## config.mk

```make
export PLATFORM = asap7
export DESIGN_NAME = cq_poller
export DESIGN_NICKNAME = d
export VERILOG_FILES = /design/src/rtl/cq_poller.sv
export SDC_FILE = /design/constraint.sdc
export NUM_CORES = 1
export LEC_CHECK = 0
export ABC_AREA = 1
export ABC_CLOCK_PERIOD_IN_PS = 710
export BUFFER_PORTS_ARGS = -buffer_cell BUFx2_ASAP7_75t_R
export CORE_MARGIN = 1
export CORE_UTILIZATION = 44
export CORNER = TC
export DETAILED_ROUTE_END_ITERATION = 6
export PLACE_DENSITY = 0.88
export SLEW_MARGIN = 20
export SYNTH_ARGS = -nofsm -noshare
export SYNTH_HDL_FRONTEND = slang
export SYNTH_SLANG_ARGS = --single-unit
```

## constraint.sdc

```tcl
# times in ps, capacitances in fF
create_clock -name clk -period 710 [get_ports clk]
set_clock_uncertainty 15 [all_clocks]
set_input_delay 71 -clock clk [delete_from_list [all_inputs] [get_ports clk]]
set_output_delay 71 -clock clk [all_outputs]
set_load 1 [all_outputs]
```

## src/rtl/cq_poller.sv

```systemverilog
// Completion-queue poller: reads one CQ entry at a time, emits completions whose phase
// bit matches, then rings the CQ head doorbell before polling the next slot.
module cq_poller #(
    parameter int OUTSTANDING   = 16,
    parameter int CQ_ADDR_WIDTH = 8,
    parameter int POLL_GAP      = 8,
    parameter int DB_ADDR       = 1012
) (
    input  logic                           clk,
    input  logic                           rstn,

    output logic [CQ_ADDR_WIDTH-1:0]       cq_araddr,
    output logic [7:0]                     cq_arlen,
    output logic [2:0]                     cq_arsize,
    output logic [1:0]                     cq_arburst,
    output logic                           cq_arvalid,
    input  logic                           cq_arready,

    input  logic [127:0]                   cq_rdata,
    input  logic [1:0]                     cq_rresp,
    input  logic                           cq_rlast,
    input  logic                           cq_rvalid,
    output logic                           cq_rready,

    output logic [31:0]                    db_awaddr,
    output logic [7:0]                     db_awlen,
    output logic [2:0]                     db_awsize,
    output logic [1:0]                     db_awburst,
    output logic                           db_awvalid,
    input  logic                           db_awready,

    output logic [127:0]                   db_wdata,
    output logic [15:0]                    db_wstrb,
    output logic                           db_wlast,
    output logic                           db_wvalid,
    input  logic                           db_wready,

    input  logic [1:0]                     db_bresp,
    input  logic                           db_bvalid,
    output logic                           db_bready,

    output logic                           cpl_valid,
    input  logic                           cpl_ready,
    output logic [15:0]                    cpl_cid,
    output logic [14:0]                    cpl_status,

    output logic [$clog2(OUTSTANDING)-1:0] cqdb_sqhead,
    output logic [$clog2(OUTSTANDING)-1:0] cqdb_cqhead,
    output logic                           err
);

    localparam int IW = $clog2(OUTSTANDING);
    localparam int GW = (POLL_GAP > 1) ? $clog2(POLL_GAP) : 1;

    typedef enum logic [2:0] {
        POLL_AR,
        POLL_R,
        GAP,
        CPL,
        DB,
        DB_B
    } state_t;

    state_t          r_state;
    logic            r_phase;
    logic [IW-1:0]   r_cqhead;
    logic [IW-1:0]   r_sqhead;
    logic [IW-1:0]   r_sq_cap;
    logic [GW-1:0]   r_gap_cnt;
    logic            r_aw_done;
    logic            r_w_done;
    logic            r_err;

    logic            r_cq_arvalid;
    logic            r_cq_rready;
    logic            r_db_awvalid;
    logic            r_db_wvalid;
    logic            r_db_bready;
    logic            r_cpl_valid;
    logic [15:0]     r_cpl_cid;
    logic [14:0]     r_cpl_status;

    logic            w_aw_fin;
    logic            w_w_fin;
    logic            w_unused;

    // A channel counts as finished if it already handshook or does so this cycle.
    assign w_aw_fin = r_aw_done | (r_db_awvalid & db_awready);
    assign w_w_fin  = r_w_done  | (r_db_wvalid  & db_wready);

    // Entry fields this block does not consume.
    assign w_unused = ^{cq_rlast, cq_rdata[95:64+IW], cq_rdata[63:0]};

    always_ff @(posedge clk or negedge rstn) begin
        if (!rstn) begin
            r_state      <= POLL_AR;
            r_phase      <= 1'b1;
            r_cqhead     <= '0;
            r_sqhead     <= '0;
            r_sq_cap     <= '0;
            r_gap_cnt    <= '0;
            r_aw_done    <= 1'b0;
            r_w_done     <= 1'b0;
            r_err        <= 1'b0;
            r_cq_arvalid <= 1'b0;
            r_cq_rready  <= 1'b0;
            r_db_awvalid <= 1'b0;
            r_db_wvalid  <= 1'b0;
            r_db_bready  <= 1'b0;
            r_cpl_valid  <= 1'b0;
            r_cpl_cid    <= '0;
            r_cpl_status <= '0;
        end else begin
            case (r_state)
                POLL_AR: begin
                    if (!r_cq_arvalid) begin
                        r_cq_arvalid <= 1'b1;
                    end else if (cq_arready) begin
                        r_cq_arvalid <= 1'b0;
                        r_cq_rready  <= 1'b1;
                        r_state      <= POLL_R;
                    end
                end

                POLL_R: begin
                    if (r_cq_rready && cq_rvalid) begin
                        r_cq_rready  <= 1'b0;
                        r_cpl_cid    <= cq_rdata[111:96];
                        r_cpl_status <= cq_rdata[127:113];
                        r_sq_cap     <= cq_rdata[64 +: IW];
                        if (|cq_rresp) begin
                            r_err <= 1'b1;
                        end
                        if (cq_rdata[112] == r_phase) begin
                            r_cpl_valid <= 1'b1;
                            r_state     <= CPL;
                        end else begin
                            r_gap_cnt <= '0;
                            r_state   <= GAP;
                        end
                    end
                end

                GAP: begin
                    if (r_gap_cnt == GW'(POLL_GAP - 1)) begin
                        r_cq_arvalid <= 1'b1;
                        r_state      <= POLL_AR;
                    end else begin
                        r_gap_cnt <= r_gap_cnt + 1'b1;
                    end
                end

                CPL: begin
                    if (r_cpl_valid && cpl_ready) begin
                        r_cpl_valid  <= 1'b0;
                        r_sqhead     <= r_sq_cap;
                        r_cqhead     <= r_cqhead + 1'b1;
                        if (r_cqhead == IW'(OUTSTANDING - 1)) begin
                            r_phase <= ~r_phase;
                        end
                        r_db_awvalid <= 1'b1;
                        r_db_wvalid  <= 1'b1;
                        r_state      <= DB;
                    end
                end

                DB: begin
                    if (r_db_awvalid && db_awready) begin
                        r_db_awvalid <= 1'b0;
                        r_aw_done    <= 1'b1;
                    end
                    if (r_db_wvalid && db_wready) begin
                        r_db_wvalid <= 1'b0;
                        r_w_done    <= 1'b1;
                    end
                    if (w_aw_fin && w_w_fin) begin
                        r_aw_done   <= 1'b0;
                        r_w_done    <= 1'b0;
                        r_db_bready <= 1'b1;
                        r_state     <= DB_B;
                    end
                end

                DB_B: begin
                    if (r_db_bready && db_bvalid) begin
                        r_db_bready <= 1'b0;
                        if (|db_bresp) begin
                            r_err <= 1'b1;
                        end
                        r_cq_arvalid <= 1'b1;
                        r_state      <= POLL_AR;
                    end
                end

                default: begin
                    r_state <= POLL_AR;
                end
            endcase
        end
    end

    // Payloads derive from registers that only change outside their own valid window.
    assign cq_araddr   = CQ_ADDR_WIDTH'({r_cqhead, 4'b0000});
    assign cq_arlen    = 8'd0;
    assign cq_arsize   = 3'd4;
    assign cq_arburst  = 2'd1;
    assign cq_arvalid  = r_cq_arvalid;
    assign cq_rready   = r_cq_rready;

    assign db_awaddr   = 32'(DB_ADDR);
    assign db_awlen    = 8'd0;
    assign db_awsize   = 3'd2;
    assign db_awburst  = 2'd1;
    assign db_awvalid  = r_db_awvalid;

    assign db_wdata    = {64'd0, 32'(r_cqhead), 32'd0};
    assign db_wstrb    = 16'h00F0;
    assign db_wlast    = 1'b1;
    assign db_wvalid   = r_db_wvalid;
    assign db_bready   = r_db_bready;

    assign cpl_valid   = r_cpl_valid;
    assign cpl_cid     = r_cpl_cid;
    assign cpl_status  = r_cpl_status;

    assign cqdb_sqhead = r_sqhead;
    assign cqdb_cqhead = r_cqhead;
    assign err         = r_err;

endmodule

```

After elaboration in Yosys (flattened, before gate mapping) --
Cells that the tools add are included.
Operators by class: add/subtract/negate cells 2, equality and inequality tests 22, multiplexer cells 43, bitwise gates (word level) 5, reductions and logical operators 32
Operators with widths (count):
- 2-to-1 mux 3 bit | 10
- inequality test 2 bit (second input constant) | 14
- 2-to-1 mux 1 bit | 24
- one-hot mux 3 bit (6 select lines) | 1
- nonzero test 2 bit | 8
- AND reduction 3 bit | 5
- one-hot mux 1 bit (2 select lines) | 6
- AND reduction 4 bit | 3
- == test 3 bit (second input constant) | 3
- AND reduction 2 bit | 4
- AND reduction 7 bit | 1
- == test 3 x 2 -> 1 bit (second input constant) | 2
- logical AND 1 bit | 6
- one-hot mux 3 bit (2 select lines) | 1
- AND reduction 5 bit | 1
- adder 4 x 1 -> 4 bit (second input constant) | 1
- == test 4 bit (second input constant) | 1
- OR reduction 2 bit | 2
- adder 3 x 1 -> 3 bit (second input constant) | 1
- == test 3 x 1 -> 1 bit (second input constant) | 1
- logical NOT 3 bit | 1
- one-hot mux 1 bit (3 select lines) | 1
- nonzero test 3 bit | 1
- AND 1 bit | 2
- other kinds (3) | 4
Storage, ports and cells: register bits after elaboration 59, output and inout port bits 257, word-level logic and storage cells 121

Longest topological paths before layout --
Gate-level depths: netlist (run 1).
word-level depth 5, mapped depth 8, mapped depth without buffers 8

Least setup slack after synthesis (run 1) --
No wires, ideal clock.
path kind register -> register, start register r_state[1], end register r_state[1], library setup time 27.2 ps, arrival time 230.8 ps, data required time 667.8 ps, slack 437.0 ps, stages on the path, launching flop included 8, path buffers 0, cells stage by stage DFFASRHQNx1 INVx4 NOR2x2 AND3x1 NOR2x1 INVx1 NOR2x1 OAI21x1
On the way: cells in the longest elaborated chain, start to end 3
Ends and longest elaborated chain:
- start, declared | RTL line 64 | state_t r_state;
- start signal, assigned | RTL line 96 | r_state <= POLL_AR;
- start signal, assigned | RTL line 121 | r_state <= POLL_R;
- start signal, assigned | RTL line 136 | r_state <= CPL;
- == test 3 bit, or another cell as far along | RTL line 114 | case (r_state)
- inequality test 2 bit (no line)
- AND reduction 7 bit (no line)
Several ways; a longest one is shown, not always the timed one. A chain may end at the register's enable or synchronous reset.

Worst setup path after layout (run 1) --
start register r_state[1], end register r_cpl_cid[7], in the netlist cpl_cid[7]
On the way: cells in the longest elaborated chain, start to end 2
Ends and longest elaborated chain:
- == test 3 x 1 -> 1 bit | RTL line 114
- AND reduction 2 bit (no line)
- end signal, assigned | RTL line 128 | r_cpl_cid <= cq_rdata[111:96];
- end, declared | RTL line 80 | logic [15:0] r_cpl_cid;
Every way passes these cells.

==> metrics.json, run 1 <==
{
  "holdCritStartpoint": "cq_rdata[119]",
  "initial_core_util_pct": 44.9,
  "port_buffers": 101,
  "critical_path_required_ps": 737,
  "grt_use_total_pct": 7.18,
  "worst_reg2reg_path_startpoint": "r_state[1]",
  "flow.area_growth_from_synthesis_pct": 11.8,
  "cp-startpoint": "r_state[1]",
  "start_kind": "register",
  "post_syn_instances": 512,
  "ctsHoldBuffers": 0,
  "final_layout_size_suffix_gt1_share_pct": 21.8,
  "antenna_left": 0,
  "max_freq_ghz": 2.47,
  "yosysWarningCount": 1,
  "route.detailed.vias_per_inst": 4.84,
  "leading_cell_types_in_the_layout_fill_and_taps_excluded": "187 x TIELOx1_ASAP7_75t_R, 102 x BUFx2_ASAP7_75t_R, 75 x TIEHIx1_ASAP7_75t_R",
  "power_density_nw_per_um2": 8240,
  "cts_setup_buffers": 0,
  "grt_pass1_wl_microns": 1670,
  "worst_path_largest_cell_delay_ps": 89,
  "cts_htree_levels": 3,
  "postLayoutCellArea_sq_um": 65.1,
  "worstMarginPinSlew_ps": 171,
  "slew_headroom_pct": 46.5,
  "hold_path.class": "in -> reg",
  "deepest_clock_path_buffer_count": 2,
  "static-leakage-power_nw": 35.4,
  "final-max-slew-violation-count": 0,
  "fin_setup_tns_ps": 0,
  "cts_num_sinks": 59,
  "top_signal_layer_used": "M5",
  "final-hold-violation-count": 0,
  "globalRouteOverflowTotal": 0,
  "largest_net_degree_at_the_start_of_global_routing": 47,
  "synth.distinct_cells": 30,
  "clock_tree_from_tritoncts": "done",
  "dpl.hpwl_microns": 958,
  "critical_path.max_fanout": 46,
  "worst_path_most_repeated_cell": "NOR2x2_ASAP7_75t_R",
  "synth.avg_cell_area_sq_um": 0.114,
  "n_antenna_cell": 0,
  "layout.filler_cells": 744,
  "synth_top_flop_cell": "DFFASRHQNx1_ASAP7_75t_R",
  "m4_wirelength_microns": 212,
  "worst_supply_voltage_drop_on_vdd_v": 0.00227,
  "timing.critical_path.to_type": "register",
  "async_s_r_ff_share_synth_pct": 100,
  "crit_chain": "INVx4 -> NOR2x2 -> NAND2x2 -> NOR2x2 -> BUFx3 -> NOR2x1 -> AO21x1",
  "synth_area_sq_um": 58.3,
  "final_net_count": 807,
  "leading_cell_type_in_the_layout_fill_and_taps_excluded": "TIELOx1_ASAP7_75t_R",
  "drv_cap": 0,
  "drt_first_pass_iters": 4,
  "detailedRoute.firstIterationViolations": 105,
  "crit_type": "reg -> reg",
  "gp_routability_congestion": 0.546,
  "cp.arrival_ps": 432,
  "final.period_utilization_pct": 57.0,
  "die_width_microns": 13.5,
  "rsz0062_at_grt": "false",
  "number_of_standard_cell_rows_in_the_floorplan": 42,
  "boundaryPins": 398,
  "route.vias.total": 3653,
  "core_region_sq_um": 130,
  "standard_cell_with_the_maximum_stage_delay_on_the_critical_path": "DFFASRHQNx1_ASAP7_75t_R",
  "floorplan.die_area_sq_um": 182,
  "wl_per_cell_microns": 1.50,
  "run_status": "complete, no violations",
  "first_global_vias": 3647,
  "dpl_cell_area_sq_um": 63.2,
  "min_period_ps": 405,
  "finalSetupViolations": 0,
  "worst_skew_pair.late_latency_ps": 60,
  "proportion_of_synthesized_chip_area_in_sequential_cells_pct": 38.4,
  "ctsRootBufferMaster": "BUFx4_ASAP7_75t_R",
  "finalWirelength_microns": 1130,
  "dieHeight_microns": 13.5,
  "cts.clk_slew.worst_paths_ps": 21,
  "cts-resized-gates": 0,
  "drt_drc_violations_left": 0,
  "yosys_register_bits": 59,
  "cts_made_buffers": 9,
  "wl_m3_microns": 414,
  "m2_length_microns": 372
}
==> stage by stage <==
stage               util [%]  hold WS [ps]  setup WS, ps  cells  power [W]
CTS                     50.2          12.6           309    754   0.000539
global placement        48.7          41.4           312    739   0.000453
floorplan                  -          29.3           437    772   0.000415
detailed placement      48.7          41.8           310    739   0.000456
finish                  50.2          14.0           305    754   0.000536
global route            50.2          9.67           288    754   0.000560
==> critical path, delay by kind of cell, from the launching register on <==
family	cells	cell delay [ps]
buf+inv	2	102
compound gates	1	21
flops	1	89
simple gates	4	134
==> cells by family after synthesis <==
kind of cell / after synthesis / synth area share, %
other: 2 / 0.150
xor gates and xnor gates: 5 / 1.38
AOI/OAI and AO/OA: 64 / 10.9
DFF: 59 / 38.4
buffers and inverters: 284 / 33.1
and+or+nand+nor: 98 / 16.1
==> final cells by class <==
cell class | count | area, sq um | area share (%)
clock buffers | 15 | 1.92 | 2.96
inverters | 64 | 2.87 | 4.41
multi-input cells | 167 | 16.5 | 25.4
flip-flops and latches | 59 | 22.4 | 34.3
well taps | 84 | 2.45 | 3.76
tie cells | 262 | 11.5 | 17.6
repair buffers | 103 | 7.54 | 11.6
==> per-layer routing <==
metal | track usage (%) | vias up
M7 | 0 | -
M6 | 0 | 0
M5 | 4.87 | 0
M4 | 6.01 | 141
M3 | 11.7 | 374
M2 | 13.7 | 1757
M1 | - | 1381
==> cells in the mapped netlist, types with 2 or more instances <==
master / instances / area (sq um)
BUFx4f_ASAP7_75t_R: 2 / 0.233
OAI22x1_ASAP7_75t_R: 2 / 0.292
OA21x2_ASAP7_75t_R: 3 / 0.306
NOR2x1_ASAP7_75t_R: 52 / 4.55
BUFx2_ASAP7_75t_R: 213 / 15.5
OAI21x1_ASAP7_75t_R: 9 / 1.05
NOR2x2_ASAP7_75t_R: 3 / 0.437
AND2x2_ASAP7_75t_R: 5 / 0.437
NAND3x1_ASAP7_75t_R: 6 / 0.962
NAND2x1_ASAP7_75t_R: 19 / 1.66
OR3x1_ASAP7_75t_R: 3 / 0.262
OR2x2_ASAP7_75t_R: 3 / 0.262
AO21x2_ASAP7_75t_R: 5 / 0.510
AOI21x1_ASAP7_75t_R: 3 / 0.350
DFFASRHQNx1_ASAP7_75t_R: 59 / 22.4
XOR2x2_ASAP7_75t_R: 4 / 0.642
NOR3x1_ASAP7_75t_R: 2 / 0.321
AND3x1_ASAP7_75t_R: 4 / 0.350
INVx1_ASAP7_75t_R: 61 / 2.67
AO21x1_ASAP7_75t_R: 40 / 3.50
INVx2_ASAP7_75t_R: 2 / 0.117
BUFx6f_ASAP7_75t_R: 4 / 0.583
==> worst paths after layout <==
kind / end / slack, ps / cells past startpoint
setup / recovery: cpl_cid[7] / 305 / 7
hold / removal: cpl_status[6] / 14 / 2
setup reg to reg: cpl_cid[7] / 305 / 7
hold reg to reg: err / 41 / 1
max in group asynchronous: r_phase / 522 / 2
min in group asynchronous: cpl_cid[10] / 25 / 1
==> power by group <==
part           switching (W)  internal [W]
sequential         0.0000383      0.000164
clock              0.0000340     0.0000498
combinational       0.000131      0.000119
==> state kept, by name, summed over array words and instances, names as in the netlist, 3 cells and up <==
signal	count
r_state	3
r_gap_cnt	3
r_sq_cap	4
cpl_status	15
cpl_cid	16
cqdb_cqhead	4
cqdb_sqhead	4
Note: power is estimated with default switching activity, not from simulation.
==> run 2: changes to the inputs <==
--- a/config.mk
+++ b/config.mk
@@ -6,13 +6,13 @@
 export NUM_CORES = 1
 export LEC_CHECK = 0
 export ABC_AREA = 1
-export ABC_CLOCK_PERIOD_IN_PS = 710
+export ABC_CLOCK_PERIOD_IN_PS = 350
 export BUFFER_PORTS_ARGS = -buffer_cell BUFx2_ASAP7_75t_R
 export CORE_MARGIN = 1
-export CORE_UTILIZATION = 44
+export CORE_UTILIZATION = 37
 export CORNER = TC
 export DETAILED_ROUTE_END_ITERATION = 6
-export PLACE_DENSITY = 0.88
+export PLACE_DENSITY = 0.79
 export SLEW_MARGIN = 20
 export SYNTH_ARGS = -nofsm -noshare
 export SYNTH_HDL_FRONTEND = slang
==> constraint.sdc (replaced) <==
# times in ps, capacitances in fF
create_clock -name clk -period 350 [get_ports clk]
set_clock_uncertainty 15 [all_clocks]
set_input_delay 35 -clock clk [delete_from_list [all_inputs] [get_ports clk]]
set_output_delay 35 -clock clk [all_outputs]
set_load 1 [all_outputs]
==> run 2 against run 1 <==
Compared with the run above:
- cell count rose by 11%
- fmax rose by 28%
- non-clock buffer count rose by 79
- hold slack got worse by 4.0 ps
- utilization fell by 4.3 points
- worst setup slack got worse by 270 ps
- via count rose by 9.7%
- critical path type unchanged
==> metrics.json, run 2 (synthesis gave the netlist of run 1 again) <==
{
  "drt_first_pass_iters": {"value": 3, "change": "-1"},
  "dpl.hpwl": {"value": 981, "unit": "microns", "change": "+2.3%"},
  "worst_supply_voltage_drop_on_vdd": {"value": 0.00313, "unit": "V", "change": "+38%"},
  "cts_setup_buffers": {"value": 0, "change": "unchanged"},
  "crit_type": "reg -> reg",
  "fin_hold_ws": {"value": 9.99, "unit": "ps", "change": "-3.96 ps"},
  "globalRouteOverflowTotal": {"value": 0, "change": "unchanged"},
  "largest_reg_flops": {"value": 16, "change": "unchanged"},
  "cts.clk_slew.worst_paths": {"value": 19, "unit": "ps", "change": "-2 ps"},
  "finalWorstSetupSlack": {"value": 34.2, "unit": "ps", "change": "-271 ps"},
  "largest_net_degree_at_the_start_of_global_routing": {"value": 46, "change": "-2.1%"},
  "detailedRoute.firstIterationViolations": {"value": 85, "change": "-19%"},
  "start_kind": "register",
  "m4_wirelength": {"value": 216, "unit": "microns", "change": "+1.9%"},
  "ff_latch_area": {"value": 22.4, "unit": "sq um", "change": "unchanged"},
  "n_antenna_cell": {"value": 0, "change": "unchanged"},
  "route.vias.total": {"value": 4007, "change": "+9.7%"},
  "cts_htree_levels": {"value": 3, "change": "unchanged"},
  "critical_path_required": {"value": 379, "unit": "ps", "change": "-358 ps"},
  "finalSetupViolations": {"value": 0, "change": "unchanged"},
  "final.period_utilization": {"value": 90.2, "unit": "%", "change": "+33 points"},
  "final_layout_size_suffix_gt1_share": {"value": 29.9, "unit": "%", "change": "+8.2 points"},
  "drv_cap": {"value": 0, "change": "unchanged"},
  "final_net_count": {"value": 886, "change": "+9.8%"},
  "cp-startpoint": "r_state[0]",
  "timing.critical_path.to_type": "register",
  "worst-r2r-setup-slack": {"value": 34, "unit": "ps", "change": "-271 ps"},
  "cts_num_sinks": {"value": 59, "change": "unchanged"},
  "max_freq": {"value": 3.17, "unit": "GHz", "change": "+28%"},
  "dpl_cell_area": {"value": 63.9, "unit": "sq um", "change": "+1.1%"},
  "static-leakage-power": {"value": 41.0, "unit": "nW", "change": "+16%"},
  "worst_reg2reg_path_startpoint": "r_state[0]",
  "clock_tree_from_tritoncts": "done",
  "m2_length": {"value": 389, "unit": "microns", "change": "+4.6%"},
  "core_region": {"value": 155, "unit": "sq um", "change": "+19%"},
  "port_buffers": {"value": 101, "change": "unchanged"},
  "first_global_vias": {"value": 4168, "change": "+14%"},
  "initial_core_util": {"value": 37.6, "unit": "%", "change": "-7.3 points"},
  "grt_pass1_wl": {"value": 1900, "unit": "microns", "change": "+14%"},
  "leading_cell_type_in_the_layout_fill_and_taps_excluded": "TIELOx1_ASAP7_75t_R",
  "postLayoutCellArea": {"value": 71.0, "unit": "sq um", "change": "+9.0%"},
  "min_period": {"value": 316, "unit": "ps", "change": "-89.2 ps"},
  "deepest_clock_path_buffer_count": {"value": 2, "change": "unchanged"},
  "route.detailed.vias_per_inst": {"value": 4.77, "change": "-1.5%"},
  "worst_skew_pair.late_latency": {"value": 61, "unit": "ps", "change": "about the same"},
  "worst-r2r-cell-count": {"value": 6, "change": "-1"},
  "floorplan.die_area": {"value": 212, "unit": "sq um", "change": "+16%"},
  "critical_path.endpoint": "cpl_cid[6]",
  "flow.area_growth_from_synthesis_pct": 21.9,
  "ctsRootBufferMaster": "BUFx4_ASAP7_75t_R",
  "finalWirelength": {"value": 1230, "unit": "microns", "change": "+9.3%"},
  "worst_setup_slack_after_placement": {"value": 45.4, "unit": "ps", "change": "-264 ps"},
  "critical_path.max_fanout": {"value": 45, "change": "-2.2%"},
  "final-max-slew-violation-count": {"value": 0, "change": "unchanged"},
  "leading_cell_types_in_the_layout_fill_and_taps_excluded": "187 x TIELOx1_ASAP7_75t_R, 177 x BUFx2_ASAP7_75t_R, 75 x TIEHIx1_ASAP7_75t_R",
  "hold_path.class": "in -> async",
  "slew_headroom": {"value": 66.4, "unit": "%", "change": "+20 points"},
  "antenna_left": {"value": 0, "change": "unchanged"},
  "regToRegEndpoint": "cpl_cid[6]",
  "layout.filler_cells": {"value": 817, "change": "+9.8%"},
  "multi_input_comb_area": {"value": 16.5, "unit": "sq um", "change": "unchanged"},
  "power_density": {"value": 15400, "unit": "nW/um^2", "change": "+87%"},
  "cp.arrival": {"value": 345, "unit": "ps", "change": "-87 ps"},
  "fin_setup_tns": {"value": 0, "unit": "ps", "change": "unchanged"},
  "dieHeight": {"value": 14.6, "unit": "microns", "change": "+7.7%"},
  "wl_m3": {"value": 502, "unit": "microns", "change": "+21%"},
  "gp_routability_congestion": {"value": 0.540, "change": "-1.2%"},
  "worstMarginPinSlew": {"value": 108, "unit": "ps", "change": "-63.6 ps"},
  "final-hold-violation-count": {"value": 0, "change": "unchanged"},
  "die_width": {"value": 14.6, "unit": "microns", "change": "+7.7%"},
  "drt_drc_violations_left": {"value": 0, "change": "unchanged"},
  "rsz0062_at_grt": "false",
  "boundaryPins": {"value": 398, "change": "unchanged"},
  "fin_util": {"value": 45.8, "unit": "%", "change": "-4.3 points"},
  "run_status": "complete, no violations",
  "grt_use_total": {"value": 7.14, "unit": "%", "change": "-0.032 points"},
  "wl_per_cell": {"value": 1.47, "unit": "microns", "change": "-1.9%"},
  "number_of_standard_cell_rows_in_the_floorplan": {"value": 46, "change": "+9.5%"},
  "cts_made_buffers": {"value": 9, "change": "unchanged"}
}
==> run 2: worst min-delay path by stage <==
stage | slack, ps | cells after the start | startpoint | to
after floorplan | -7 | 0 | rstn | r_phase
after global placement | 36 | 1 | rstn | cpl_cid[10]
after detailed placement | 36 | 1 | rstn | cpl_cid[9]
after CTS | 8 | 4 | cq_rdata[108] | cpl_cid[12]
after global routing | 6 | 4 | cq_rdata[109] | cpl_cid[13]
final | 10 | 4 | rstn | cq_rready
==> run 2: timing repair <==
item,CTS,global route
endpoints found under the hold margin,54,0
gates resized for setup,0,0
hold buffers,75,0
==> run 2: power by group <==
part | leakage (nW) | internal [W] | switching (W)
Clock | 2.07 | 0.0000832 | 0.0000690
Combinational | 28.7 | 0.000256 | 0.000278
Sequential | 10.2 | 0.000332 | 0.0000734
==> run 2: cell type report <==
class                           count  area share, %
Multi-Input combinational cell    167           23.3
Inverter                           64           4.04
Tap cell                           92           3.78
Clock inverter                      1          0.103
Sequential cell                    59           31.5
Tie cell                          262           16.1
Clock buffer                       13           2.22
Timing Repair Buffer              182           19.0
==> run 2: stage by stage <==
| step | power (W) | cells |
|---|---|---|
| finish | 0.00109 | 840 |
| global placement | 0.000926 | 751 |
| CTS | 0.00110 | 840 |
| global route | 0.00115 | 840 |
| detailed placement | 0.000932 | 751 |
| floorplan | 0.000841 | 772 |
==> run 2: worst max-delay path, cell delays in order (launching register included) <==
cell                     delay [ps]
DFFASRHQNx1_ASAP7_75t_R          92
NOR2x2_ASAP7_75t_R               39
NAND2x2_ASAP7_75t_R              31
NOR2x2_ASAP7_75t_R               18
BUFx6f_ASAP7_75t_R               32
NOR2x1_ASAP7_75t_R               23
AO21x1_ASAP7_75t_R               20
==> run 2: routing by layer <==
layer | vias up | track usage, % | share of wire [%]
M1 | 1538 | - | -
M2 | 1934 | 13.2 | 32
M3 | 379 | 12.6 | 41
M4 | 156 | 5.09 | 18
M5 | 0 | 4.78 | 10
M6 | 0 | 0 | 0
M7 | - | 0 | 0
==> run 3: changes to the inputs <==
--- a/config.mk
+++ b/config.mk
@@ -8,6 +8,7 @@
 export ABC_AREA = 1
 export ABC_CLOCK_PERIOD_IN_PS = 350
 export BUFFER_PORTS_ARGS = -buffer_cell BUFx2_ASAP7_75t_R
+export CORE_ASPECT_RATIO = 0.8
 export CORE_MARGIN = 1
 export CORE_UTILIZATION = 37
 export CORNER = TC
==> run 3 against run 2 <==
Compared with the run above:
- die area grew 0.15%
- via count grew 2.0%
- sequential share of layout area is the same
- non-clock buffer count grew 3
- worst setup slack gained 8.1 ps
- sequential power is essentially flat
- critical endpoint is now cpl_status[8]
- register-to-register slack gained 8 ps
- combinational power is essentially flat
- critical path type unchanged
- flip-flop and latch count is the same
==> metrics.json, run 3 (synthesis gave the netlist of run 1 again) <==
{
  "power_density": {"value": 15400, "unit": "nW/um^2", "change": "+0.25%"},
  "worst_supply_voltage_drop_on_vdd": {"value": 0.00386, "unit": "V", "change": "+23%"},
  "final.period_utilization": {"value": 87.9, "unit": "%", "change": "-2.3 points"},
  "hold_path.class": "in -> reg",
  "finalWirelength": {"value": 1230, "unit": "microns", "change": "-0.24%"},
  "critical_path.max_fanout": {"value": 40, "change": "-11%"},
  "cts-resized-gates": {"value": 0, "change": "unchanged"},
  "final-max-slew-violation-count": {"value": 0, "change": "unchanged"},
  "dpl.hpwl": {"value": 964, "unit": "microns", "change": "-1.7%"},
  "largest_net_degree_at_the_start_of_global_routing": {"value": 41, "change": "-11%"},
  "final_net_count": {"value": 889, "change": "+0.34%"},
  "cts_htree_levels": {"value": 3, "change": "unchanged"},
  "number_of_standard_cell_rows_in_the_floorplan": {"value": 41, "change": "-11%"},
  "m4_wirelength": {"value": 176, "unit": "microns", "change": "-19%"},
  "worstMarginPinSlew": {"value": 124, "unit": "ps", "change": "+16.2 ps"},
  "postLayoutCellArea": {"value": 71.0, "unit": "sq um", "change": "unchanged"},
  "first_global_vias": {"value": 4114, "change": "-1.3%"},
  "boundaryPins": {"value": 398, "change": "unchanged"},
  "cts_made_buffers": {"value": 9, "change": "unchanged"},
  "detailedRoute.firstIterationViolations": {"value": 31, "change": "-64%"},
  "run_status": "complete, no violations",
  "drv_cap": {"value": 0, "change": "unchanged"},
  "wl_per_cell": {"value": 1.47, "unit": "microns", "change": "+0.35%"},
  "worst_path_most_repeated_cell": "NOR2x2_ASAP7_75t_R",
  "timing.critical_path.to_type": "register",
  "cts.clk_slew.worst_paths": {"value": 23, "unit": "ps", "change": "+3 ps"},
  "cts_num_sinks": {"value": 59, "change": "unchanged"},
  "rsz0062_at_grt": "false",
  "antenna_left": {"value": 0, "change": "unchanged"},
  "ctsRootBufferMaster": "BUFx4_ASAP7_75t_R",
  "n_antenna_cell": {"value": 0, "change": "unchanged"},
  "dpl_cell_area": {"value": 63.7, "unit": "sq um", "change": "-0.32%"},
  "cp.arrival": {"value": 337, "unit": "ps", "change": "-7 ps"},
  "worst_path_largest_cell_delay": {"value": 74, "unit": "ps", "change": "-18 ps"},
  "grt_pass1_wl": {"value": 1910, "unit": "microns", "change": "+0.53%"},
  "start_kind": "register",
  "core_region": {"value": 155, "unit": "sq um", "change": "about the same"},
  "gp_routability_congestion": {"value": 0.524, "change": "-2.9%"},
  "floorplan.die_area": {"value": 212, "unit": "sq um", "change": "+0.15%"},
  "cts_setup_buffers": {"value": 0, "change": "unchanged"},
  "drt_first_pass_iters": {"value": 4, "change": "+1"},
  "dieHeight": {"value": 13.2, "unit": "microns", "change": "-9.1%"},
  "largest_reg_flops": {"value": 16, "change": "unchanged"},
  "min_period": {"value": 308, "unit": "ps", "change": "-8.14 ps"},
  "crit_chain": "INVx4 -> NOR2x2 -> NAND2x2 -> NOR2x2 -> BUFx6f -> NOR2x1 -> AO21x1",
  "critical_path_required": {"value": 380, "unit": "ps", "change": "about the same"},
  "standard_cell_with_the_maximum_stage_delay_on_the_critical_path": "DFFASRHQNx1_ASAP7_75t_R",
  "fin_setup_tns": {"value": 0, "unit": "ps", "change": "unchanged"},
  "worst_skew_pair.late_latency": {"value": 62, "unit": "ps", "change": "about the same"},
  "clock_tree_from_tritoncts": "done",
  "globalRouteOverflowTotal": {"value": 0, "change": "unchanged"},
  "port_buffers": {"value": 101, "change": "unchanged"},
  "max_freq": {"value": 3.25, "unit": "GHz", "change": "+2.6%"},
  "flow.area_growth_from_synthesis": {"value": 21.9, "unit": "%", "change": "unchanged"},
  "deepest_clock_path_buffer_count": {"value": 2, "change": "unchanged"},
  "final_layout_size_suffix_gt1_share": {"value": 30.4, "unit": "%", "change": "+0.47 points"},
  "holdPathStages": 4,
  "route.detailed.vias_per_inst": {"value": 4.89, "change": "+2.6%"},
  "finalWorstSetupSlack": {"value": 42.3, "unit": "ps", "change": "+8.14 ps"},
  "m2_length": {"value": 414, "unit": "microns", "change": "+6.4%"},
  "worst-r2r-cell-count": {"value": 7, "change": "+1"},
  "static-leakage-power": {"value": 41.3, "unit": "nW", "change": "+0.80%"},
  "initial_core_util": {"value": 37.6, "unit": "%", "change": "about the same"},
  "report.power.total": {"value": 0.00110, "unit": "W", "change": "+0.25%"},
  "worst_setup_slack_after_placement": {"value": 51.9, "unit": "ps", "change": "+6.45 ps"},
  "crit_type": "reg -> reg",
  "grt_use_total": {"value": 7.04, "unit": "%", "change": "-0.10 points"},
  "drt_drc_violations_left": {"value": 0, "change": "unchanged"},
  "slew_headroom": {"value": 61.3, "unit": "%", "change": "-5.1 points"},
  "route.vias.total": {"value": 4087, "change": "+2.0%"},
  "leading_cell_type_in_the_layout_fill_and_taps_excluded": "TIELOx1_ASAP7_75t_R",
  "wl_m3": {"value": 512, "unit": "microns", "change": "+2.0%"},
  "leading_cell_types_in_the_layout_fill_and_taps_excluded": "187 x TIELOx1_ASAP7_75t_R, 178 x BUFx2_ASAP7_75t_R, 75 x TIEHIx1_ASAP7_75t_R",
  "die_width": {"value": 16.0, "unit": "microns", "change": "+10%"},
  "final-hold-violation-count": {"value": 0, "change": "unchanged"},
  "fin_hold_ws": {"value": 5.02, "unit": "ps", "change": "-4.97 ps"},
  "finalSetupViolations": {"value": 0, "change": "unchanged"}
}
-- run 3: cell count changes in the layout (fill, tap and decap cells not counted) --
cell                change
BUFx10_ASAP7_75t_R      -1
BUFx2_ASAP7_75t_R       +1
BUFx3_ASAP7_75t_R       +1
BUFx8_ASAP7_75t_R       -1
INVx4_ASAP7_75t_R       +2
INVx5_ASAP7_75t_R       +1
INVx6_ASAP7_75t_R       +2
-- run 3: layout make-up --
type	count	area [sq um]
timing repair buffer	185	13.7
tap	82	2.39
clock buffer	10	1.12
tie	262	11.5
clock inverter	6	0.583
fill	770	83.8
inverter	64	2.87
sequential	59	22.4
multi-input combinational	167	16.5
-- run 3: worst max-delay path: cells and delay by family, from the launching register on --
| kind | cells | cell delay [ps] |
|---|---|---|
| buffers and inverters | 2 | 54 |
| and+or+nand+nor | 4 | 100 |
| AOI/OAI and AO/OA | 1 | 20 |
| DFF | 1 | 74 |
-- run 3: repair_timing --
| item | CTS | global route |
|---|---|---|
| hold endpoints to repair | 65 | 0 |
| hold buffers | 77 | 0 |
| endpoints found under the setup margin | 0 | 0 |
-- run 3: path summary, 6_finish.rpt --
kind / slack, ps / endpoint / startpoint
worst min-delay path: 5 / cq_rready / cq_rvalid
max in group asynchronous: 239 / err / rstn
min in group asynchronous: 18 / r_phase / rstn
worst max-delay path: 42 / cpl_status[8] / r_state[1]
worst min register to register: 41 / db_wvalid / db_wvalid
worst max register to register: 42 / cpl_status[8] / r_state[1]
-- run 3: metrics by stage --
step | cells | utilization [%]
4_1_cts | 835 | 45.9
6_report | 835 | 45.9
2_1_floorplan | 772 | -
3_5_place_dp | 742 | 41.1
3_3_place_gp | 742 | 41.1
5_1_grt | 835 | 45.9
-- run 3: report_power, final --
part | internal [W] | leakage, nW | switching (W)
combinational | 0.000259 | 29.0 | 0.000279
sequential | 0.000332 | 10.2 | 0.0000730
clock | 0.0000676 | 2.10 | 0.0000847
-- run 3: layer usage --
| layer | global-route usage, % | up-vias | part of all wire, % |
|---|---|---|---|
| M7 | 0 | - | 0 |
| M3 | 12.8 | 389 | 42 |
| M4 | 4.99 | 183 | 14 |
| M2 | 13.4 | 1969 | 34 |
| M1 | - | 1546 | - |
| M5 | 3.89 | 0 | 10 |
| M6 | 0 | 0 | 0 |
